Note: the PDK is modified. The flow below ran on ASAP7 with modified .lib files, in which the cells' delays, pin capacitances and power were randomly rescaled. The results are therefore not those of the original ASAP7. The other PDK files (.lef, .gds, wire RC) are unchanged.

[config.mk]
export PLATFORM = asap7
export DESIGN_NAME = stopwatch_core
export DESIGN_NICKNAME = d
export VERILOG_FILES = /design/src/rtl/stopwatch_pkg.sv /design/src/rtl/bcd_mod_counter.sv /design/src/rtl/stopwatch_core.sv
export SDC_FILE = /design/constraint.sdc
export NUM_CORES = 1
export LEC_CHECK = 0
export BC_NLDM_LIB_FILES = /design/modified/asap7sc7p5t_AO_RVT_FF_nldm_211120.lib /design/modified/asap7sc7p5t_INVBUF_RVT_FF_nldm_220122.lib /design/modified/asap7sc7p5t_OA_RVT_FF_nldm_211120.lib /design/modified/asap7sc7p5t_SIMPLE_RVT_FF_nldm_211120.lib /design/modified/asap7sc7p5t_SEQ_RVT_FF_nldm_220123.lib
export BUFFER_PORTS_ARGS = -buffer_cell BUFx2_ASAP7_75t_R
export CAP_MARGIN = 25
export CORE_MARGIN = 3
export CORE_UTILIZATION = 44
export CORNER = BC
export DETAILED_ROUTE_END_ITERATION = 8
export SYNTH_ARGS = -nofsm -noshare
export SYNTH_HDL_FRONTEND = slang
export SYNTH_SLANG_ARGS = --single-unit
[constraint.sdc]
# times in ps, capacitances in fF
create_clock -name clk -period 300 [get_ports clk]
set_clock_uncertainty 5 [all_clocks]
set_input_delay 60 -clock clk [delete_from_list [all_inputs] [get_ports clk]]
set_output_delay 60 -clock clk [all_outputs]
set_load 2 [all_outputs]
[src/rtl/stopwatch_pkg.sv]
// Shared types and constants for the stopwatch timekeeping core.
//   state_e   : control FSM states (IDLE, RUN, PAUSE)
//   sw_time_t : packed BCD time {min, sec, hund}, 24 bits
//   to_bcd2   : binary (0..99) to two-digit BCD, used for limit constants
package stopwatch_pkg;

  localparam int unsigned HUND_MAX = 99;
  localparam int unsigned SEC_MAX  = 59;
  localparam int unsigned BCD2_W   = 8;

  typedef enum logic [1:0] {
    ST_IDLE  = 2'd0,
    ST_RUN   = 2'd1,
    ST_PAUSE = 2'd2
  } state_e;

  typedef struct packed {
    logic [BCD2_W-1:0] min;
    logic [BCD2_W-1:0] sec;
    logic [BCD2_W-1:0] hund;
  } sw_time_t;

  // Two-digit BCD encoding of a small binary constant.
  function automatic logic [BCD2_W-1:0] to_bcd2(input int unsigned v);
    return {4'(v / 10), 4'(v % 10)};
  endfunction

endpackage

[src/rtl/bcd_mod_counter.sv]
// Two-digit BCD counter that wraps to 00 after MODULO (binary value).
// Ports:
//   clk, rstn  : clock, async active-low reset
//   inc_i      : advance by one
//   clr_i      : synchronous clear (highest priority)
//   hold_i     : freeze the value even when inc_i is set
//   val_o      : current value, tens digit in [7:4]
//   carry_c_o  : combinational, inc_i while the value sits at MODULO
module bcd_mod_counter
  import stopwatch_pkg::*;
#(
  parameter int unsigned MODULO = 99
) (
  input  logic              clk,
  input  logic              rstn,
  input  logic              inc_i,
  input  logic              clr_i,
  input  logic              hold_i,
  output logic [BCD2_W-1:0] val_o,
  output logic              carry_c_o
);

  localparam logic [BCD2_W-1:0] LAST_BCD = to_bcd2(MODULO);

  logic [BCD2_W-1:0] val_q, val_d;
  logic              at_last_c;

  assign at_last_c = (val_q == LAST_BCD);

  // Carry ignores hold so the top level can detect the saturating advance
  // without a combinational loop through hold_i.
  assign carry_c_o = inc_i && at_last_c;

  // Next value: clear, wrap, or BCD increment with tens carry.
  always_comb begin
    val_d = val_q;
    if (clr_i) begin
      val_d = '0;
    end else if (inc_i && !hold_i) begin
      if (at_last_c) begin
        val_d = '0;
      end else if (val_q[3:0] == 4'd9) begin
        val_d = {val_q[7:4] + 4'd1, 4'd0};
      end else begin
        val_d = {val_q[7:4], val_q[3:0] + 4'd1};
      end
    end
  end

  always_ff @(posedge clk or negedge rstn) begin
    if (!rstn) begin
      val_q <= '0;
    end else begin
      val_q <= val_d;
    end
  end

  assign val_o = val_q;

endmodule

[src/rtl/stopwatch_core.sv]
// Stopwatch timekeeping core: counts qualified tick_en strobes into BCD
// mm:ss.hh under a start/stop/clear/lap control FSM, saturating at
// MAX_MIN:59.99.
// Ports:
//   clk, rstn    : clock, async active-low reset
//   tick_en      : count strobe from speed control
//   start_stop   : toggles run/pause (pulse)
//   clear        : zeroes everything (pulse, highest priority)
//   lap          : toggles the lap snapshot display (pulse)
//   running      : state is RUN
//   lap_active   : display shows the lap snapshot
//   overflow     : sticky saturation flag
//   hund_bcd, sec_bcd, min_bcd : displayed time, BCD
module stopwatch_core
  import stopwatch_pkg::*;
#(
  parameter int unsigned TICKS_PER_HUND = 1,
  parameter int unsigned MAX_MIN        = 59
) (
  input  logic              clk,
  input  logic              rstn,
  input  logic              tick_en,
  input  logic              start_stop,
  input  logic              clear,
  input  logic              lap,
  output logic              running,
  output logic              lap_active,
  output logic              overflow,
  output logic [BCD2_W-1:0] hund_bcd,
  output logic [BCD2_W-1:0] sec_bcd,
  output logic [BCD2_W-1:0] min_bcd
);

  localparam int unsigned       PRE_W    = 8;
  localparam logic [PRE_W-1:0]  PRE_LAST = PRE_W'(TICKS_PER_HUND - 1);

  state_e           state_q, state_d;
  logic [PRE_W-1:0] pre_q, pre_d;
  sw_time_t         snap_q, snap_d;
  logic             lap_q, lap_d;
  logic             ovf_q, ovf_d;

  sw_time_t         live_c;
  sw_time_t         disp_c;
  logic             counted_c;
  logic             hund_inc_c;
  logic             sec_inc_c;
  logic             min_inc_c;
  logic             sat_c;

  // A strobe counts only in RUN; clear wins over everything.
  assign counted_c  = tick_en && (state_q == ST_RUN) && !clear;
  assign hund_inc_c = counted_c && (pre_q == PRE_LAST);

  // Digit chain; the minutes carry marks an advance past MAX_MIN:59.99,
  // which freezes all three digits instead of wrapping.
  bcd_mod_counter #(.MODULO(HUND_MAX)) u_hund (
    .clk       (clk),
    .rstn      (rstn),
    .inc_i     (hund_inc_c),
    .clr_i     (clear),
    .hold_i    (sat_c),
    .val_o     (live_c.hund),
    .carry_c_o (sec_inc_c)
  );

  bcd_mod_counter #(.MODULO(SEC_MAX)) u_sec (
    .clk       (clk),
    .rstn      (rstn),
    .inc_i     (sec_inc_c),
    .clr_i     (clear),
    .hold_i    (sat_c),
    .val_o     (live_c.sec),
    .carry_c_o (min_inc_c)
  );

  bcd_mod_counter #(.MODULO(MAX_MIN)) u_min (
    .clk       (clk),
    .rstn      (rstn),
    .inc_i     (min_inc_c),
    .clr_i     (clear),
    .hold_i    (sat_c),
    .val_o     (live_c.min),
    .carry_c_o (sat_c)
  );

  // Control FSM, lap snapshot, prescaler and overflow next-state.
  always_comb begin
    state_d = state_q;
    pre_d   = pre_q;
    snap_d  = snap_q;
    lap_d   = lap_q;
    ovf_d   = ovf_q;

    if (clear) begin
      state_d = ST_IDLE;
      pre_d   = '0;
      snap_d  = '0;
      lap_d   = 1'b0;
      ovf_d   = 1'b0;
    end else begin
      // Lap is judged against the pre-transition state.
      if (lap) begin
        if ((state_q == ST_RUN) && !lap_q) begin
          snap_d = live_c;
          lap_d  = 1'b1;
        end else if ((state_q != ST_IDLE) && lap_q) begin
          lap_d  = 1'b0;
        end
      end

      if (start_stop) begin
        case (state_q)
          ST_IDLE:  state_d = ST_RUN;
          ST_RUN:   state_d = ST_PAUSE;
          ST_PAUSE: state_d = ovf_q ? ST_PAUSE : ST_RUN;
          default:  state_d = ST_IDLE;
        endcase
      end else if ((state_q != ST_IDLE) && (state_q != ST_RUN) &&
                   (state_q != ST_PAUSE)) begin
        state_d = ST_IDLE;
      end

      if (counted_c) begin
        pre_d = hund_inc_c ? '0 : pre_q + PRE_W'(1);
      end

      if (sat_c) begin
        ovf_d   = 1'b1;
        state_d = ST_PAUSE;
      end
    end
  end

  always_ff @(posedge clk or negedge rstn) begin
    if (!rstn) begin
      state_q <= ST_IDLE;
      pre_q   <= '0;
      snap_q  <= '0;
      lap_q   <= 1'b0;
      ovf_q   <= 1'b0;
    end else begin
      state_q <= state_d;
      pre_q   <= pre_d;
      snap_q  <= snap_d;
      lap_q   <= lap_d;
      ovf_q   <= ovf_d;
    end
  end

  // Display select: frozen snapshot while a lap is shown.
  assign disp_c     = lap_q ? snap_q : live_c;
  assign hund_bcd   = disp_c.hund;
  assign sec_bcd    = disp_c.sec;
  assign min_bcd    = disp_c.min;
  assign running    = (state_q == ST_RUN);
  assign lap_active = lap_q;
  assign overflow   = ovf_q;

endmodule
[asap7_excerpts/config.mk]
# Excerpt of asap7/config.mk
# The design's config.mk overrides what is set with ?=.
export DONT_USE_CELLS          = *x1p*_ASAP7* *xp*_ASAP7*
export DONT_USE_CELLS          += SDF* ICG*
export IO_PLACER_H             ?= M4
export IO_PLACER_V             ?= M5
export MIN_ROUTING_LAYER       ?= M2
export MIN_CLK_ROUTING_LAYER   ?= M4
export MAX_ROUTING_LAYER       ?= M7
[asap7_excerpts/tech.lef]
# Excerpt of asap7/lef/asap7_tech_1x_201209.lef
LAYER M1
  TYPE ROUTING ;
  DIRECTION VERTICAL ;
  PITCH 0.036 ;
  WIDTH 0.018 ;
END M1
LAYER M2
  TYPE ROUTING ;
  DIRECTION HORIZONTAL ;
  WIDTH 0.018 ;
  PITCH 0.045 0.036 ;
END M2
LAYER M3
  TYPE ROUTING ;
  DIRECTION VERTICAL ;
  PITCH 0.036 ;
  WIDTH 0.018 ;
END M3
LAYER M4
  TYPE ROUTING ;
  DIRECTION HORIZONTAL ;
  PITCH 0.048 ;
  WIDTH 0.024 ;
END M4
LAYER M5
  TYPE ROUTING ;
  DIRECTION VERTICAL ;
  PITCH 0.048 ;
  WIDTH 0.024 ;
END M5
LAYER M6
  TYPE ROUTING ;
  DIRECTION HORIZONTAL ;
  PITCH 0.064 ;
  WIDTH 0.032 ;
END M6
LAYER M7
  TYPE ROUTING ;
  DIRECTION VERTICAL ;
  PITCH 0.064 ;
  WIDTH 0.032 ;
  TYPE ROUTING ;
  DIRECTION VERTICAL ;
END M7
# Excerpt of asap7/lef/asap7sc7p5t_28_R_1x_220121a.lef
SITE asap7sc7p5t
  CLASS CORE ;
  SIZE 0.054 BY 0.270 ;
END asap7sc7p5t
[asap7_excerpts/setRC.tcl]
# Excerpt of asap7/setRC.tcl
# Resistance in kohm and capacitance in fF, per um of wire. Final timing uses extracted values instead.
set_layer_rc -layer M2 -resistance 4.62311E-02 -capacitance 1.84542E-01
set_layer_rc -layer M3 -resistance 3.63251E-02 -capacitance 1.53955E-01
set_layer_rc -layer M4 -resistance 2.03083E-02 -capacitance 1.89434E-01
set_layer_rc -layer M5 -resistance 1.93005E-02 -capacitance 1.71593E-01
set_layer_rc -layer M6 -resistance 1.18619E-02 -capacitance 1.76146E-01
set_layer_rc -layer M7 -resistance 1.25311E-02 -capacitance 1.47030E-01
set_wire_rc -signal -resistance 3.23151E-02 -capacitance 1.73323E-01
set_wire_rc -clock -resistance 5.13971E-02 -capacitance 1.44549E-01
[asap7_excerpts/modified/cells.lib]
/* modified .lib (not the original values) */
/* An excerpt, not the whole library; the values are the modified ones that the flow read. It holds,
   for a selection of cell families, the type with the most instances after synthesis of run 1. It
   also covers part of the worst setup path after layout of run 1. Some of that path's arcs have
   their delay table, with only the index points near the path's slews and loads. Where several
   tables fit an arc's edges, the slowest sets its delay; tables that set no delay on this path are
   left out. The other tables are samples, cut to their first index points. Units and nominal
   conditions, the same in each file, are given once. Other cells, attributes and tables are
   omitted. */
/* /design/modified/asap7sc7p5t_AO_RVT_FF_nldm_211120.lib (modified) */
library (asap7sc7p5t_AO_RVT_FF_nldm_211120) {
  delay_model : table_lookup;
  capacitive_load_unit (1,ff);
  leakage_power_unit : "1pW";
  time_unit : "1ps";
  voltage_unit : "1V";
  input_threshold_pct_fall : 50;
  input_threshold_pct_rise : 50;
  nom_voltage : 0.77;
  output_threshold_pct_fall : 50;
  output_threshold_pct_rise : 50;
  slew_lower_threshold_pct_fall : 10;
  slew_lower_threshold_pct_rise : 10;
  slew_upper_threshold_pct_fall : 90;
  slew_upper_threshold_pct_rise : 90;
  lu_table_template (delay_template_7x7_x1) {
    variable_1 : input_net_transition;
    variable_2 : total_output_net_capacitance;
  }
  cell (AO21x1_ASAP7_75t_R) {
    area : 0.08748;
    leakage_power () {
      value : 88.5763;
    }
    pin (Y) {
      direction : output;
      function : "(A1 * A2) + (B)";
      timing () {
        related_pin : "A1";
        timing_sense : positive_unate;
        timing_type : combinational;
        cell_rise (delay_template_7x7_x1) {
          index_1 ("5, 10, 20");
          index_2 ("0.72, 1.44");
          values ( \
            "9.72135, 11.5147", \
            "10.4135, 12.2098", \
            "11.5596, 13.3888" \
          );
        }
      }
    }
    pin (A1) {
      direction : input;
      capacitance : 0.465006;
      rise_capacitance : 0.465006;
      fall_capacitance : 0.458698;
    }
    pin (A2) {
      direction : input;
      capacitance : 0.47563;
      rise_capacitance : 0.47563;
      fall_capacitance : 0.475501;
    }
    pin (B) {
      direction : input;
      capacitance : 0.475847;
      rise_capacitance : 0.470113;
      fall_capacitance : 0.475847;
    }
  }
}
/* /design/modified/asap7sc7p5t_INVBUF_RVT_FF_nldm_220122.lib (modified) */
library (asap7sc7p5t_INVBUF_RVT_FF_nldm_211120) {
  lu_table_template (delay_template_7x7_x1) {
    variable_1 : input_net_transition;
    variable_2 : total_output_net_capacitance;
  }
  cell (BUFx2_ASAP7_75t_R) {
    area : 0.0729;
    leakage_power () {
      value : 73.9318;
    }
    pin (Y) {
      direction : output;
      function : "A";
      timing () {
        related_pin : "A";
        timing_sense : positive_unate;
        timing_type : combinational;
        cell_rise (delay_template_7x7_x1) {
          index_1 ("10, 20, 40");
          index_2 ("1.44, 2.88");
          values ( \
            "10.6375, 12.3446", \
            "12.6597, 14.3561", \
            "15.4051, 17.1562" \
          );
        }
      }
    }
    pin (A) {
      direction : input;
      capacitance : 0.502027;
      rise_capacitance : 0.502027;
      fall_capacitance : 0.501734;
    }
  }
  cell (BUFx6f_ASAP7_75t_R) {
    area : 0.1458;
    pin (Y) {
      direction : output;
      function : "A";
      timing () {
        related_pin : "A";
        timing_sense : positive_unate;
        timing_type : combinational;
        cell_fall (delay_template_7x7_x1) {
          index_1 ("5, 10, 20");
          index_2 ("23.04, 46.08, 92.16");
          values ( \
            "15.4627, 22.304, 35.7931", \
            "16.7219, 23.5623, 37.0517", \
            "18.9769, 25.8355, 39.3263" \
          );
        }
      }
    }
    pin (A) {
      direction : input;
      capacitance : 1.15985;
      rise_capacitance : 1.15985;
      fall_capacitance : 1.15677;
    }
  }
  cell (INVx1_ASAP7_75t_R) {
    area : 0.04374;
    leakage_power () {
      value : 48.272;
    }
    pin (Y) {
      direction : output;
      function : "!A";
      timing () {
        related_pin : "A";
        timing_sense : negative_unate;
        timing_type : combinational;
        cell_fall (delay_template_7x7_x1) {
          index_1 ("10, 20, 40");
          index_2 ("0.72, 1.44, 2.88");
          values ( \
            "7.21072, 9.68279, 13.871", \
            "9.07851, 12.3954, 17.5179", \
            "11.4082, 15.8804, 22.807" \
          );
        }
      }
    }
    pin (A) {
      direction : input;
      capacitance : 0.635856;
      rise_capacitance : 0.635821;
      fall_capacitance : 0.635856;
    }
  }
}
/* /design/modified/asap7sc7p5t_OA_RVT_FF_nldm_211120.lib (modified) */
library (asap7sc7p5t_OA_RVT_FF_nldm_211120) {
  lu_table_template (delay_template_7x7_x1) {
    variable_1 : input_net_transition;
    variable_2 : total_output_net_capacitance;
  }
  power_lut_template (power_template_7x7_x1) {
    variable_1 : input_transition_time;
    variable_2 : total_output_net_capacitance;
  }
  cell (OA211x2_ASAP7_75t_R) {
    area : 0.11664;
    leakage_power () {
      value : 169.2;
    }
    pin (Y) {
      direction : output;
      function : "(A1 * B * C) + (A2 * B * C)";
      internal_power () {
        related_pin : "C";
        when : "(!A1 * A2 * B)";
        rise_power (power_template_7x7_x1) {
          index_1 ("5, 10");
          index_2 ("1.44, 2.88");
          values ( \
            "0.241871, 0.248194", \
            "0.239628, 0.245737" \
          );
        }
      }
    }
    pin (A1) {
      direction : input;
      capacitance : 0.411286;
      rise_capacitance : 0.407846;
      fall_capacitance : 0.411286;
    }
    pin (A2) {
      direction : input;
      capacitance : 0.433518;
      rise_capacitance : 0.433251;
      fall_capacitance : 0.433518;
    }
    pin (B) {
      direction : input;
      capacitance : 0.332133;
      rise_capacitance : 0.332133;
      fall_capacitance : 0.327021;
    }
    pin (C) {
      direction : input;
      capacitance : 0.339918;
      rise_capacitance : 0.339918;
      fall_capacitance : 0.333748;
    }
  }
  cell (OA21x2_ASAP7_75t_R) {
    area : 0.10206;
    pin (Y) {
      direction : output;
      function : "(A1 * B) + (A2 * B)";
      timing () {
        related_pin : "B";
        timing_sense : positive_unate;
        timing_type : combinational;
        when : "(A1 * !A2)";
        cell_rise (delay_template_7x7_x1) {
          index_1 ("20, 40, 80");
          index_2 ("1.44, 2.88, 5.76");
          values ( \
            "25.179, 28.5648, 34.3935", \
            "28.8783, 32.3524, 38.268", \
            "34.2024, 37.7465, 43.7482" \
          );
        }
      }
    }
    pin (A1) {
      direction : input;
      capacitance : 0.469951;
      rise_capacitance : 0.463691;
      fall_capacitance : 0.469951;
    }
    pin (A2) {
      direction : input;
      capacitance : 0.492852;
      rise_capacitance : 0.492852;
      fall_capacitance : 0.4928;
    }
    pin (B) {
      direction : input;
      capacitance : 0.483604;
      rise_capacitance : 0.483604;
      fall_capacitance : 0.478232;
    }
  }
}
/* /design/modified/asap7sc7p5t_SIMPLE_RVT_FF_nldm_211120.lib (modified) */
library (asap7sc7p5t_SIMPLE_RVT_FF_nldm_250407) {
  lu_table_template (delay_template_7x7) {
    variable_1 : input_net_transition;
    variable_2 : total_output_net_capacitance;
  }
  power_lut_template (power_template_7x7) {
    variable_1 : input_transition_time;
    variable_2 : total_output_net_capacitance;
  }
  cell (AND3x1_ASAP7_75t_R) {
    area : 0.08748;
    cell_leakage_power : 70.9305;
    leakage_power () {
      value : 70.9305;
    }
    pin (Y) {
      direction : output;
      function : "(A * B * C)";
      timing () {
        related_pin : "A";
        timing_sense : positive_unate;
        timing_type : combinational;
        cell_rise (delay_template_7x7) {
          index_1 ("5, 10, 20");
          index_2 ("0.72, 1.44, 2.88");
          values ( \
            "11.8655, 13.7939, 17.0868", \
            "12.8114, 14.7291, 18.0169", \
            "14.6865, 16.6143, 19.9124" \
          );
        }
      }
    }
    pin (A) {
      direction : input;
      capacitance : 0.705588;
      rise_capacitance : 0.704616;
      fall_capacitance : 0.705588;
    }
    pin (B) {
      direction : input;
      capacitance : 0.661443;
      rise_capacitance : 0.661443;
      fall_capacitance : 0.649378;
    }
    pin (C) {
      direction : input;
      capacitance : 0.69705;
      rise_capacitance : 0.69705;
      fall_capacitance : 0.684156;
    }
  }
  cell (NAND2x1_ASAP7_75t_R) {
    area : 0.08748;
    cell_leakage_power : 100.041;
    leakage_power () {
      value : 100.041;
    }
    pin (Y) {
      direction : output;
      function : "(!A) + (!B)";
      timing () {
        related_pin : "A";
        timing_sense : negative_unate;
        timing_type : combinational;
        cell_rise (delay_template_7x7) {
          index_1 ("40, 80, 160");
          index_2 ("0.72, 1.44");
          values ( \
            "21.1104, 25.0529", \
            "28.9627, 34.134", \
            "40.8645, 47.7277" \
          );
        }
      }
      internal_power () {
        related_pin : "B";
        rise_power (power_template_7x7) {
          index_1 ("5, 10");
          index_2 ("0.72, 1.44");
          values ( \
            "0.196834, 0.215203", \
            "0.179524, 0.195461" \
          );
        }
      }
    }
    pin (A) {
      direction : input;
      capacitance : 0.863184;
      rise_capacitance : 0.863184;
      fall_capacitance : 0.836248;
    }
    pin (B) {
      direction : input;
      capacitance : 0.86444;
      rise_capacitance : 0.863152;
      fall_capacitance : 0.86444;
    }
  }
  cell (NOR2x1_ASAP7_75t_R) {
    area : 0.08748;
    cell_leakage_power : 36.2396;
    leakage_power () {
      value : 36.2396;
    }
    pin (Y) {
      direction : output;
      function : "(!A * !B)";
      timing () {
        related_pin : "A";
        timing_sense : negative_unate;
        timing_type : combinational;
        cell_rise (delay_template_7x7) {
          index_1 ("5, 10, 20");
          index_2 ("0.72, 1.44");
          values ( \
            "8.23732, 10.5307", \
            "9.71692, 12.0835", \
            "11.6231, 14.4448" \
          );
        }
      }
    }
    pin (A) {
      direction : input;
      capacitance : 1.06765;
      rise_capacitance : 1.0317;
      fall_capacitance : 1.06765;
    }
    pin (B) {
      direction : input;
      capacitance : 1.08211;
      rise_capacitance : 1.08211;
      fall_capacitance : 1.08019;
    }
  }
  cell (OR3x1_ASAP7_75t_R) {
    area : 0.08748;
    cell_leakage_power : 80.8154;
    leakage_power () {
      value : 80.8154;
    }
    pin (Y) {
      direction : output;
      function : "(A) + (B) + (C)";
      timing () {
        related_pin : "A";
        timing_sense : positive_unate;
        timing_type : combinational;
        cell_rise (delay_template_7x7) {
          index_1 ("5, 10");
          index_2 ("0.72, 1.44, 2.88");
          values ( \
            "8.08828, 9.77354, 12.9323", \
            "9.22768, 10.9151, 14.0799" \
          );
        }
      }
    }
    pin (A) {
      direction : input;
      capacitance : 0.62101;
      rise_capacitance : 0.62101;
      fall_capacitance : 0.619844;
    }
    pin (B) {
      direction : input;
      capacitance : 0.582528;
      rise_capacitance : 0.571387;
      fall_capacitance : 0.582528;
    }
    pin (C) {
      direction : input;
      capacitance : 0.613955;
      rise_capacitance : 0.601505;
      fall_capacitance : 0.613955;
    }
  }
  cell (TIEHIx1_ASAP7_75t_R) {
    area : 0.04374;
    cell_leakage_power : 1.04646;
    leakage_power () {
      value : 1.04646;
    }
    pin (H) {
      direction : output;
      function : "1";
    }
  }
  cell (XNOR2x2_ASAP7_75t_R) {
    area : 0.16038;
    cell_leakage_power : 243.897;
    leakage_power () {
      value : 243.897;
    }
    pin (Y) {
      direction : output;
      function : "(A * B) + (!A * !B)";
      timing () {
        related_pin : "A";
        timing_sense : non_unate;
        timing_type : combinational;
        cell_rise (delay_template_7x7) {
          index_1 ("5, 10");
          index_2 ("1.44, 2.88, 5.76");
          values ( \
            "16.7956, 18.6322, 21.9295", \
            "17.7315, 19.5724, 22.8665" \
          );
        }
      }
    }
    pin (A) {
      direction : input;
      capacitance : 1.14717;
      rise_capacitance : 1.14038;
      fall_capacitance : 1.14717;
    }
    pin (B) {
      direction : input;
      capacitance : 1.0752;
      rise_capacitance : 1.0752;
      fall_capacitance : 0.97331;
    }
  }
}
/* /design/modified/asap7sc7p5t_SEQ_RVT_FF_nldm_220123.lib (modified) */
library (asap7sc7p5t_SEQ_RVT_FF_nldm_220123) {
  lu_table_template (delay_template_7x7) {
    variable_1 : input_net_transition;
    variable_2 : total_output_net_capacitance;
  }
  power_lut_template (passive_power_template_7x1) {
    variable_1 : input_transition_time;
  }
  cell (DFFASRHQNx1_ASAP7_75t_R) {
    area : 0.37908;
    leakage_power () {
      value : 297.447;
    }
    pin (QN) {
      direction : output;
      function : "IQN";
      timing () {
        related_pin : "CLK";
        timing_sense : non_unate;
        timing_type : rising_edge;
        cell_rise (delay_template_7x7) {
          index_1 ("5, 10, 20");
          index_2 ("1.44, 2.88");
          values ( \
            "56.2614, 64.3645", \
            "58.3814, 66.4884", \
            "62.1458, 70.2521" \
          );
        }
      }
    }
    pin (CLK) {
      direction : input;
      capacitance : 0.387427;
      rise_capacitance : 0.387427;
      fall_capacitance : 0.387278;
      internal_power () {
        when : "(!D * !RESETN * !SETN * !QN)";
        rise_power (passive_power_template_7x1) {
          index_1 ("5, 10, 20");
          values ( \
            "0.32781, 0.323067, 0.318473" \
          );
        }
      }
    }
    pin (D) {
      direction : input;
      capacitance : 0.48004;
      rise_capacitance : 0.48004;
      fall_capacitance : 0.477793;
    }
    pin (RESETN) {
      direction : input;
      capacitance : 0.61824;
      rise_capacitance : 0.61824;
      fall_capacitance : 0.616233;
    }
    pin (SETN) {
      direction : input;
      capacitance : 0.896634;
      rise_capacitance : 0.894825;
      fall_capacitance : 0.896634;
    }
    ff (IQN,IQNN) {
      clear : "!SETN";
      clocked_on : "CLK";
      next_state : "!D";
      preset : "!RESETN";
    }
  }
}
# results with the modified .lib
**Word level (Yosys, flattened, before mapping)**

Index checks and enable logic that the tools add are counted.

- Latch bits: 0
- Memories kept: 0
- Register bits: 60
- RAM bits: 0
- Memory bits (read-only): 0
- Output and inout bits: 27

- Reductions and logical operators: 36
- Mux-type cells: 31
- Div/mod/pow operators: 0
- Magnitude comparators: 0
- Add/sub/neg operators: 7
- $mul: 0
- Shift operators: 0
- Bitwise operators: 0
- Equality and inequality tests: 10

Operators with widths:

| kind | count |
|---|---|
| $mux 8 | 15 |
| $mux 24 | 4 |
| $add 4x1->4 const B | 6 |
| $eq 8x7->1 const B | 2 |
| $reduce_bool 2->1 | 8 |
| $logic_and 1x1->1 | 13 |
| $eq 4x4->1 const B | 3 |
| $reduce_bool 3->1 | 4 |
| $mux 2 | 5 |
| $reduce_and 2->1 | 5 |
| $add 8x1->8 const B | 1 |
| $eq 8x8->1 const B | 1 |
| $logic_not 8->1 | 1 |
| $mux 1 | 6 |
| $pmux 2 s3 | 1 |
| $reduce_bool 4->1 | 1 |
| $logic_not 1->1 | 3 |
| $eq 2x1->1 const B | 1 |
| $eq 2x2->1 const B | 1 |
| $logic_not 2->1 | 1 |
| $ne 2x1->1 const B | 1 |
| $ne 2x2->1 const B | 1 |

**Logic depth before layout (Yosys ltp)**

Gate-level depths: netlist of run 1.

- Word-level depth: 11
- Gate-level depth with buffers: 7

**Modules after synthesis**

Synthesis of run 1 repeated with hierarchy kept, for this count alone.

- Cells, all modules: 405
- Area, all modules: 54.631 µm²

By module, submodules not included:

| module | cells each | area each (µm²) | times used |
|---|---|---|---|
| stopwatch_core | 229 | 31.332 | 1 |
| bcd_mod_counter (u_min ...) | 60 | 7.917 | 2 |
| bcd_mod_counter (u_hund) | 56 | 7.465 | 1 |

**Least setup slack after synthesis of run 1**

OpenSTA, ideal clock, no wires.

- Path kind: register -> register
- Start: register u_sec.val_q[5], in the netlist u_sec.val_o[5]
- End: register u_hund.val_q[0], in the netlist u_hund.val_o[0]
- Path buffers: 0
- Cell stages (with the launch flop): 7
- Path slack: 64.1 ps
- Clock period less this slack: 235.9 ps
- Data arrival time: 210.1 ps
- Cells stage by stage: DFFASRHQNx1 > INVx3 > OR4x1 > OR4x2 > OR3x2 > OA211x2 > AOI21x1

- Longest elaborated chain between the ends: 6

RTL lines:

| element | line | RTL |
|---|---|---|
| start: declaration | bcd_mod_counter.sv:25 | `logic [BCD2_W-1:0] val_q, val_d;` |
| start signal: assignment | bcd_mod_counter.sv:54 | `val_q <= val_d;` |
| $eq 8x7->1 | bcd_mod_counter.sv:28 | `assign at_last_c = (val_q == LAST_BCD);` |
| $logic_and 1x1->1 (2 in a row) | bcd_mod_counter.sv:32 | `assign carry_c_o = inc_i && at_last_c;` |
| $logic_not 1->1 | bcd_mod_counter.sv:39 | `end else if (inc_i && !hold_i) begin` |
| $logic_and 1x1->1 | bcd_mod_counter.sv:39 |  |
| $reduce_bool 2->1 (no line) | -- |  |
| end signal: assignment | bcd_mod_counter.sv:54 |  |
| end: declaration | bcd_mod_counter.sv:25 |  |

No other way between the ends.
A chain may end at the register's enable or synchronous reset.

**Final worst setup path of run 1**

- Start: register lap_q, in the netlist lap_active
- End: output port sec_bcd[7]

- Longest elaborated chain between the ends: 1

RTL lines:

| element | line | RTL |
|---|---|---|
| start: declaration | stopwatch_core.sv:40 | `logic lap_q, lap_d;` |
| start signal: assignment | stopwatch_core.sv:146 | `lap_q <= lap_d;` |
| $mux 24 | stopwatch_core.sv:152 | `assign disp_c = lap_q ? snap_q : live_c;` |
| end: declaration | stopwatch_core.sv:30 | `output logic [BCD2_W-1:0] sec_bcd,` |

No other way between the ends.

**The excerpt's cells in the synthesized netlist of run 1**

Cells by type:

| cell | count | area of all instances (µm²) |
|---|---|---|
| NAND2x1 | 64 | 5.599 |
| DFFASRHQNx1 | 60 | 22.745 |
| BUFx2 | 43 | 3.135 |
| OA211x2 | 30 | 3.499 |
| OA21x2 | 30 | 3.062 |
| INVx1 | 29 | 1.268 |
| OR3x1 | 16 | 1.400 |
| AND3x1 | 15 | 1.312 |
| AO21x1 | 11 | 0.962 |
| XNOR2x2 | 9 | 1.443 |
| NOR2x1 | 4 | 0.350 |
| TIEHIx1 | 1 | 0.044 |
| other types (20) | 79 | 8.384 |
| all cells | 391 | 53.202 |

**Slew, load and delay along the final worst setup path of run 1**

Extracted parasitics: loads include the wires, and delays are computed at the effective capacitance, not at the whole load.

- Path kind: register -> output
- Clock arrival at the launching flip-flop: 31.5 ps

Arc by arc:

| cell | arc | edge in and out | wire delay to the input (ps) | input slew (ps) | load (fF) | cell delay (ps) | output arrival (ps) |
|---|---|---|---|---|---|---|---|
| DFFASRHQNx1 | CLK -> QN | rise -> rise | 0.0 | 9.8 | 1.71 | 59.7 | 91.2 |
| INVx1 | A -> Y | rise -> fall | 0.1 | 28.0 | 1.17 | 12.4 | 103.7 |
| BUFx6f | A -> Y | fall -> fall | 0.0 | 15.0 | 40.08 | 16.9 | 120.6 |
| NAND2x1 | A -> Y | fall -> rise | 16.4 | 56.9 | 0.56 | 23.4 | 160.4 |
| OA21x2 | B -> Y | rise -> rise | 0.0 | 23.6 | 0.63 | 23.9 | 184.4 |
| BUFx2 | A -> Y | rise -> rise | 0.1 | 10.2 | 2.24 | 11.5 | 195.9 |

- Data arrival time: 196.2 ps
- Required time: 235.0 ps
- Path slack: 38.8 ps

# results with the modified .lib
==> qor.yml, run 1 <==
floorplan:
  fp-row-count: 39
  die_w_um: 17.0
  design.die.area_um2: 289
  core_um2: 115
  die_y_um: 17.0
  start_util_pct: 46.1
  boundaryPins: 33
setup_path:
  critPathArrivalTime_ps: 196
  reg2reg_to: "u_hund.val_o[0]$_DFFE_PN0P_"
  critPathRequiredTime_ps: 235
  reg2regPathDepth: 6
  critical_path_class: "reg -> out"
  critPathMaxStageDelay_ps: 60
  slowest_stage: "DFFASRHQNx1"
  cp-end-kind: "primary output"
  reg2reg_slack_ps: 47
  startpoint_type: "register"
  r2r_start: "u_hund.val_o[5]$_DFFE_PN0P_"
  cp_max_fo: 51
  crit_chain: "INVx1, BUFx6f, NAND2x1, OA21x2, BUFx2"
cts:
  postCtsSetupRepairBufs: 0
  cts-hold-fix-buffers: 0
  cts_max_level: 3
  cts_resized: 0
  cts_tree: "done"
  insertion_delay_ps: 32
  cts_buffer_depth: 2
  numCtsBuffers: 9
  path_clk_slew_ps: 10
  clkSinkCount: 60
  clock-root-buffer: "BUFx4"
power_and_ir_drop:
  power_w: 0.000510
  ir_drop_v: 0.00307
  power.density_nw_per_um2: 8550
  p_leak_nw: 40.5
sta:
  rsz0062_at_grt: "false"
  finalSetupTns_ps: 0
  tightestPinTransition_ps: 145
  fmax_ghz: 3.83
  relSlewSlack_pct: 54.7
  hold_violations: 0
  fin_crit_ps: 261
  maxSlewViolCount: 0
  setup_viol: 0
  min_period_over_period_pct: 87.1
synthesis:
  synth.avg_cell_area_um2: 0.136
  synth_common_cells: "NAND2x1 (64), DFFASRHQNx1 (60), BUFx2 (43), OA211x2 (30), OA21x2 (30)"
  synth_top_area_share_pct: 42.8
  synth_area_um2: 53.2
  ys_warn_count: 1
  yosys-top-cells-area: "DFFASRHQNx1 (43%), NAND2x1 (11%), OA211x2 (6.6%)"
  yosysTopAreaCell: "DFFASRHQNx1"
  yosys_most_used_dff: "DFFASRHQNx1"
  syn_inst: 391
  synth.distinct_cells: 32
  yosysMostFrequentCell: "NAND2x1"
  seq_area_frac_synth_pct: 42.8
  async_reset_ff_share_pct: 100
  synth_seq_cells: 60
placed_design:
  portBuffers: 32
  dp_hpwl_um: 716
  gp_congestion: 0.547
route:
  ant_nets: 0
  wl_m4_um: 91
  drt_wl_total_mm: 1.06
  wl_m2_um: 437
  avgRoutedWirePerCell_um: 1.96
  drtPass1Iterations: 4
  avgViaCountPerCell: 7.04
  drt-initial-drc-count: 114
  drc: 0
  num_vias: 3783
  m3_length_um: 485
grt:
  grtUsageTotal_pct: 4.43
  gr-total-overflow: 0
  grt_max_degree: 61
  grt_pass1_wl_mm: 1.69
  grt_pass1_vias: 3379
final_layout:
  multi_input_area_um2: 25.6
  area_growth_pct: 12.0
  ff_latch_area_um2: 22.7
  fill_cells: 619
  insertedDiodeCount: 0
  drive_gt1_share_pct: 32.7
  nets: 460
run:
  maxCapViolCount: 0
status:
  outcome: "complete, no violations"
hold_path:
  hold_path_class: "in -> async"
==> worst max-delay path by stage <==
stage,start,to,slack [ps],depth (start not counted)
2_1_floorplan,u_sec.val_o[5]$_DFFE_PN0P_,u_hund.val_o[0]$_DFFE_PN0P_,64,6
3_3_place_gp,u_hund.val_o[5]$_DFFE_PN0P_,u_hund.val_o[0]$_DFFE_PN0P_,53,6
3_5_place_dp,u_hund.val_o[5]$_DFFE_PN0P_,u_hund.val_o[0]$_DFFE_PN0P_,50,6
4_1_cts,lap_active$_DFFE_PN0P_,sec_bcd[5],47,5
5_1_grt,lap_active$_DFFE_PN0P_,sec_bcd[6],31,5
6_report,lap_active$_DFFE_PN0P_,sec_bcd[7],39,5
==> cell usage in the layout (no fill, tap or decap), drive strengths merged, types with 3 or more instances in the layout <==
cell type  count
AND5           5
XNOR2          9
AND3          15
AO21          11
OR2            3
NOR2           4
OA211         30
TIEHI         60
OR4           16
OA21          30
BUF           53
OAI21          6
NAND2         64
AND2          14
OR3           18
INV           34
AOI21          5
AND4          13
DFFASRHQN     60
OR5            5
==> cells by family (layout without fill, tap and decap cells) <==
logic type	Yosys count	in the layout	share of synthesized area (%)
simple gates	157	157	27.6
compound gates	85	85	17.5
buf+inv	78	87	9.07
flops	60	60	42.8
xor+xnor	10	10	3.01
other cells	1	60	0.0822
==> cell type report <==
cell class / instances / area share [%]
flip-flops and latches: 60 / 38.2
well taps: 78 / 3.82
multi-input cells: 252 / 42.9
repair buffers: 37 / 4.75
tie cells: 60 / 4.40
inverters: 34 / 2.69
clock buffers: 16 / 3.25
==> critical path, delay by kind of cell, from the launching register on <==
kind / cells / cell delay, ps
and+or+nand+nor: 1 / 23
AOI/OAI and AO/OA: 1 / 24
buffers and inverters: 3 / 41
DFF: 1 / 60
==> state kept, by name (all words and copies together), names as in the netlist <==
register / cells
lap_active: 1
overflow: 1
pre_q: 8
snap_q: 24
state_q: 2
u_hund.val_o: 8
u_min.val_o: 8
u_sec.val_o: 8
==> power breakdown <==
group          total (W)  switching (W)  internal (W)
registers       0.000197      0.0000111      0.000185
logic          0.0000896      0.0000506     0.0000389
clock network   0.000224      0.0000897      0.000134
==> layer usage <==
| layer | vias to the layer above | track usage (%) | share of wire, % |
|---|---|---|---|
| M5 | 0 | 1.72 | 3.7 |
| M6 | 0 | 0 | 0 |
| M2 | 2124 | 10.7 | 41 |
| M7 | - | 0 | 0 |
| M3 | 211 | 7.90 | 46 |
| M4 | 45 | 1.41 | 8.6 |
| M1 | 1403 | - | - |
==> through the flow <==
step	utilization (%)	instances	setup slack (ps)	hold slack (ps)	cell area, µm²
finish	51.6	537	38.8	24.1	59.6
global route	51.6	537	30.5	29.2	59.6
floorplan	-	450	64.1	31.5	55.8
detailed placement	50.0	521	49.7	45.8	57.7
CTS	51.6	537	47.5	29.4	59.6
global placement	50.0	521	53.1	47.6	57.7
(Power assumes the default switching activity.)
==> inputs of run 2 (changes only) <==
--- a/config.mk
+++ b/config.mk
@@ -12,6 +12,7 @@
 export CORE_UTILIZATION = 44
 export CORNER = BC
 export DETAILED_ROUTE_END_ITERATION = 8
+export MAX_ROUTING_LAYER = M5
 export SYNTH_ARGS = -nofsm -noshare
 export SYNTH_HDL_FRONTEND = slang
 export SYNTH_SLANG_ARGS = --single-unit
# results with the modified .lib
==> qor.yml, run 2 (same netlist as run 1, synthesis figures left out) <==
status:
  outcome: "complete, no violations"
final_layout:
  final_common_cell: "NAND2x1"
  fin_area_um2: 59.6  # about the same
  area_growth_pct: 11.9  # about the same
  largest-register: "snap_q"
  mostFrequentLayoutCells: "NAND2x1 (64), DFFASRHQNx1 (60), TIEHIx1 (60)"
  nets: 460  # unchanged
  fill_cells: 639  # +3.2%
  insertedDiodeCount: 0  # unchanged
  layoutNonFillerInstCount: 537  # unchanged
  largest_reg_flops: 24  # unchanged
  drive_gt1_share_pct: 32.7  # unchanged
floorplan:
  die_y_um: 17.0  # unchanged
  start_util_pct: 46.1  # unchanged
  fp-row-count: 39  # unchanged
  die_w_um: 17.0  # unchanged
  design.die.area_um2: 289  # unchanged
  core_um2: 115  # unchanged
  boundaryPins: 33  # unchanged
power_and_ir_drop:
  clkPwrFrac_pct: 43.6  # -0.3 points
  power.density_nw_per_um2: 8510  # -0.47%
  power_w: 0.000507  # -0.54%
  internal-power_w: 0.000356  # -0.75%
  p_leak_nw: 40.5  # about the same
  switchingPower_w: 0.000151  # about the same
  combPwrFrac_pct: 17.7  # about the same
  ir_drop_v: 0.00293  # -4.6%
  netSwitchingFraction_pct: 29.9  # +0.15 points
  pwr-share-seq_pct: 38.7  # +0.2 points
grt:
  grtUsageTotal_pct: 5.72  # +1.3 points
  grt_pass1_vias: 3399  # +0.59%
  grt_max_degree: 61  # unchanged
  grt_pass1_wl_mm: 1.67  # -1.1%
  gr-total-overflow: 0  # unchanged
route:
  drc: 0  # unchanged
  m3_length_um: 485  # unchanged
  drtPass1Iterations: 4  # unchanged
  avgViaCountPerCell: 6.98  # -0.93%
  wl_m4_um: 72  # -21%
  num_vias: 3748  # -0.93%
  drt_wl_total_mm: 1.05  # -0.57%
  avgRoutedWirePerCell_um: 1.95  # -0.57%
  ant_nets: 0  # unchanged
  wl_m2_um: 457  # +4.6%
  drt-initial-drc-count: 107  # -6.1%
setup_path:
  reg2regPathDepth: 6  # unchanged
  slowest_stage: "DFFASRHQNx1"
  critPathMaxStageDelay_ps: 59  # about the same
  startpoint_type: "register"
  critical_path_class: "reg -> out"
  cp-end-kind: "primary output"
  critPathRequiredTime_ps: 235  # about the same
  critPathArrivalTime_ps: 198  # +2 ps
  crit_chain: "INVx1, BUFx6f, NAND2x1, OA21x2, BUFx2"
  cp_max_fo: 51  # unchanged
cts:
  path_clk_slew_ps: 10  # about the same
  cts_resized: 0  # unchanged
  postCtsSetupRepairBufs: 0  # unchanged
  clkSinkCount: 60  # unchanged
  clock-root-buffer: "BUFx4"
  cts-hold-fix-buffers: 0  # unchanged
  cts_max_level: 3  # unchanged
  insertion_delay_ps: 32  # about the same
  cts_buffer_depth: 2  # unchanged
  cts_tree: "done"
  numCtsBuffers: 9  # unchanged
sta:
  layout_setup_ws_ps: 37.2  # -1.60 ps
  rsz0062_at_grt: "false"
  fin_crit_ps: 263  # +1.60 ps
  finalSetupTns_ps: 0  # unchanged
  fmax_ghz: 3.80  # -0.61%
  setup_viol: 0  # unchanged
  hold_violations: 0  # unchanged
  maxSlewViolCount: 0  # unchanged
  min_period_over_period_pct: 87.6  # +0.53 points
  relSlewSlack_pct: 53.7  # -1.1 points
  tightestPinTransition_ps: 148  # +3.43 ps
placed_design:
  portBuffers: 32  # unchanged
  place_ws_ps: 50.8  # +1.09 ps
  gp_congestion: 0.618  # +13%
  dpl_cell_area_um2: 57.7  # unchanged
  dp_hpwl_um: 711  # -0.67%
  dp_cells: 521  # unchanged
run:
  maxCapViolCount: 0  # unchanged
hold_path:
  hold_path_class: "in -> async"
[run 2: changes by cell type in the layout (fill, tap and decap cells not counted)]
cell,before,now
BUFx2,34,35
BUFx8,5,3
BUFx12,0,1
[run 2: worst max-delay path: cells and delay by family, from the launching register on]
family | cells | cell delay (ps)
AO/OA/AOI/OAI | 1 | 24
buffers and inverters | 3 | 40
AND/OR/NAND/NOR | 1 | 24
flip-flops | 1 | 59
[run 2: layout make-up]
cell class	instances	area, µm²	area share, %
multi-input cells	252	25.6	43.0
flip-flops and latches	60	22.7	38.2
repair buffers	37	2.83	4.75
tie cells	60	2.62	4.41
well taps	78	2.27	3.82
clock buffers	16	1.90	3.18
inverters	34	1.60	2.69
[run 2: path summary, 6_finish.rpt]
path                                                  start                           to  slack, ps
min in group clk                                 start_stop       state_q[1]$_DFFE_PN0P_         32
worst min register to register         overflow$_DFFE_PN0P_         overflow$_DFFE_PN0P_         47
max in group asynchronous                              rstn   u_sec.val_o[5]$_DFFE_PN0P_        224
worst max register to register  u_hund.val_o[5]$_DFFE_PN0P_  u_hund.val_o[0]$_DFFE_PN0P_         48
worst max-delay path                 lap_active$_DFFE_PN0P_                   sec_bcd[5]         37
worst min-delay path                                   rstn        snap_q[8]$_DFFE_PN0P_         23
[run 2: through the flow]
stage / hold WS, ps / utilization, %
floorplan: 31.5 / -
global route: 30.6 / 51.6
CTS: 30.2 / 51.6
finish: 22.9 / 51.6
global placement: 47.6 / 50.0
detailed placement: 45.7 / 50.0
[run 2: power groups by stage]
stage | registers [W] | logic [W] | clock network (W)
2_1_floorplan | 0.000198 | 0.0000751 | 0
3_3_place_gp | 0.000200 | 0.0000905 | 0
3_5_place_dp | 0.000200 | 0.0000903 | 0
4_1_cts | 0.000196 | 0.0000909 | 0.000225
5_1_grt | 0.000197 | 0.0000963 | 0.000237
6_report | 0.000196 | 0.0000895 | 0.000221
[run 2: metal layers]
metal / part of all wire, % / track usage (%) / up-vias
M7: 0 / - / -
M6: 0 / - / 0
M5: 3.1 / 1.61 / 0
M4: 6.9 / 1.27 / 32
M3: 46 / 8.03 / 174
M2: 44 / 10.5 / 2139
M1: - / - / 1403
==> inputs of run 3 (changes only) <==
==> constraint.sdc (replaced) <==
# times in ps, capacitances in fF
create_clock -name clk -period 300 [get_ports clk]
set_clock_uncertainty 5 [all_clocks]
set_input_delay 15 -clock clk [delete_from_list [all_inputs] [get_ports clk]]
set_output_delay 15 -clock clk [all_outputs]
set_load 2 [all_outputs]
# results with the modified .lib
==> qor.yml, run 3 (same netlist as run 1, synthesis figures left out) <==
status:
  outcome: "complete, no violations"
sta:
  hold_violations: 0  # unchanged
  hold_slack_ps: 2.82  # -20.0 ps
  finalSetupTns_ps: 0  # unchanged
  maxSlewViolCount: 0  # unchanged
  min_period_over_period_pct: 83.8  # -3.8 points
  tightestPinTransition_ps: 86.1  # -62.1 ps
  fin_crit_ps: 252  # -11.3 ps
  rsz0062_at_grt: "false"
  relSlewSlack_pct: 73.1  # +19 points
  fmax_ghz: 3.98  # +4.5%
  setup_viol: 0  # unchanged
grt:
  gr-total-overflow: 0  # unchanged
  grtUsageTotal_pct: 5.93  # +0.21 points
  grt_max_degree: 53  # -13%
  grt_pass1_wl_mm: 1.74  # +4.2%
  grt_pass1_vias: 3539  # +4.1%
setup_path:
  cp_max_fo: 8  # -84%
  cp_num_buf_inv: 1  # -2
  cp-end-kind: "register"
  slowest_stage: "DFFASRHQNx1"
  startpoint_type: "register"
  critPathMaxStageDelay_ps: 75  # +16 ps
  r2r_start: "u_hund.val_o[5]$_DFFE_PN0P_"
  reg2reg_to: "u_hund.val_o[0]$_DFFE_PN0P_"
  reg2regPathDepth: 6  # unchanged
  crit_chain: "INVx1, OR4x1, OR4x2, OR3x2, OA211x2, AOI21x1"
  endpoint: "u_hund.val_o[0]$_DFFE_PN0P_"
  critical_path_class: "reg -> reg"
  critPathRequiredTime_ps: 308  # +73 ps
  critPathArrivalTime_ps: 260  # +62 ps
  cpLargestDelayFamily: "simple AND/OR/NAND/NOR gates"
  reg2reg_slack_ps: 48  # about the same
  cp-startpoint: "u_hund.val_o[5]$_DFFE_PN0P_"
  path_depth: 6  # +1
cts:
  cts_tree: "done"
  numCtsBuffers: 9  # unchanged
  cts-hold-fix-buffers: 12  # +12
  postCtsSetupRepairBufs: 0  # unchanged
  cts_resized: 0  # unchanged
  cts_buffer_depth: 2  # unchanged
  clkSinkCount: 60  # unchanged
  path_clk_slew_ps: 10  # about the same
  cts_max_level: 3  # unchanged
  clock-root-buffer: "BUFx4"
  insertion_delay_ps: 32  # about the same
final_layout:
  fill_cells: 604  # -5.5%
  layoutNonFillerInstCount: 547  # +1.9%
  post-route-util_pct: 52.1  # +0.54 points
  final_common_cell: "NAND2x1"
  ff_latch_area_um2: 22.7  # unchanged
  insertedDiodeCount: 0  # unchanged
  largest-register: "snap_q"
  area_growth_pct: 13.1
  mostFrequentLayoutCells: "NAND2x1 (64), DFFASRHQNx1 (60), TIEHIx1 (60)"
  nets: 472  # +2.6%
  largest_reg_flops: 24  # unchanged
  drive_gt1_share_pct: 34.1  # +1.4 points
  multi_input_area_um2: 25.6  # unchanged
route:
  avgRoutedWirePerCell_um: 1.96  # +0.32%
  ant_nets: 0  # unchanged
  drt_wl_total_mm: 1.07  # +2.2%
  wl_m4_um: 97  # +35%
  avgViaCountPerCell: 7.00  # +0.32%
  num_vias: 3830  # +2.2%
  drtPass1Iterations: 4  # unchanged
  drc: 0  # unchanged
  m3_length_um: 505  # +4.1%
  drt-initial-drc-count: 85  # -21%
  wl_m2_um: 439  # -3.9%
power_and_ir_drop:
  ir_drop_v: 0.00408  # +39%
  p_leak_nw: 40.8  # +0.76%
  power.density_nw_per_um2: 8160  # -4.1%
  power_w: 0.000491  # -3.1%
placed_design:
  dp_cells: 521  # unchanged
  gp_congestion: 0.612  # -1.1%
  dp_hpwl_um: 722  # +1.5%
  portBuffers: 32  # unchanged
floorplan:
  design.die.area_um2: 289  # unchanged
  start_util_pct: 46.1  # unchanged
  boundaryPins: 33  # unchanged
  die_y_um: 17.0  # unchanged
  core_um2: 115  # unchanged
  fp-row-count: 39  # unchanged
  die_w_um: 17.0  # unchanged
run:
  maxCapViolCount: 0  # unchanged
hold_path:
  hold_path_class: "in -> async"
run 3: layout make-up:
type                    instances  share of cell area, %
multi-input cells             252                   42.5
flip-flops and latches         60                   37.8
repair buffers                 49                   6.15
tie cells                      60                   4.36
well taps                      78                   3.78
inverters                      34                   2.66
clock buffers                  13                   2.62
clock inverters                 1                  0.121
run 3: power by group:
group	switching, W	total [W]	leakage (nW)	internal [W]
logic	0.0000514	0.0000929	30.2	0.0000415
clock network	0.0000891	0.000202	1.14	0.000113
registers	0.0000113	0.000197	9.46	0.000185
run 3: per-stage QoR:
step | setup slack, ps | instance area (µm²)
after floorplan | 64.1 | 55.8
after global placement | 53.5 | 57.7
after detailed placement | 50.6 | 57.7
after CTS | 49.5 | 60.2
after global routing | 43.1 | 60.2
final | 48.5 | 60.2
run 3: worst reg2reg max path, delay by kind of cell (launching register included):
kind / cells / stage delay, ps
AND/OR/NAND/NOR: 3 / 85
flip-flops: 1 / 75
AO/OA/AOI/OAI: 2 / 44
buffers and inverters: 1 / 24
run 3: worst min-delay path by stage:
stage,from,slack (ps),to,cells after the start
finish,rstn,3,u_min.val_o[5]$_DFFE_PN0P_,5
global route,lap,2,lap_active$_DFFE_PN0P_,5
CTS,clear,2,u_min.val_o[3]$_DFFE_PN0P_,3
detailed placement,start_stop,21,state_q[1]$_DFFE_PN0P_,3
global placement,start_stop,21,state_q[1]$_DFFE_PN0P_,3
floorplan,rstn,-13,lap_active$_DFFE_PN0P_,0
run 3: layer usage:
metal | vias to the layer above | global-route usage [%] | share of wire [%]
M1 | 1425 | - | -
M2 | 2162 | 10.6 | 41
M3 | 205 | 8.70 | 47
M4 | 38 | 1.38 | 9.0
M5 | 0 | 1.47 | 2.8
M6 | 0 | - | 0
M7 | - | - | 0
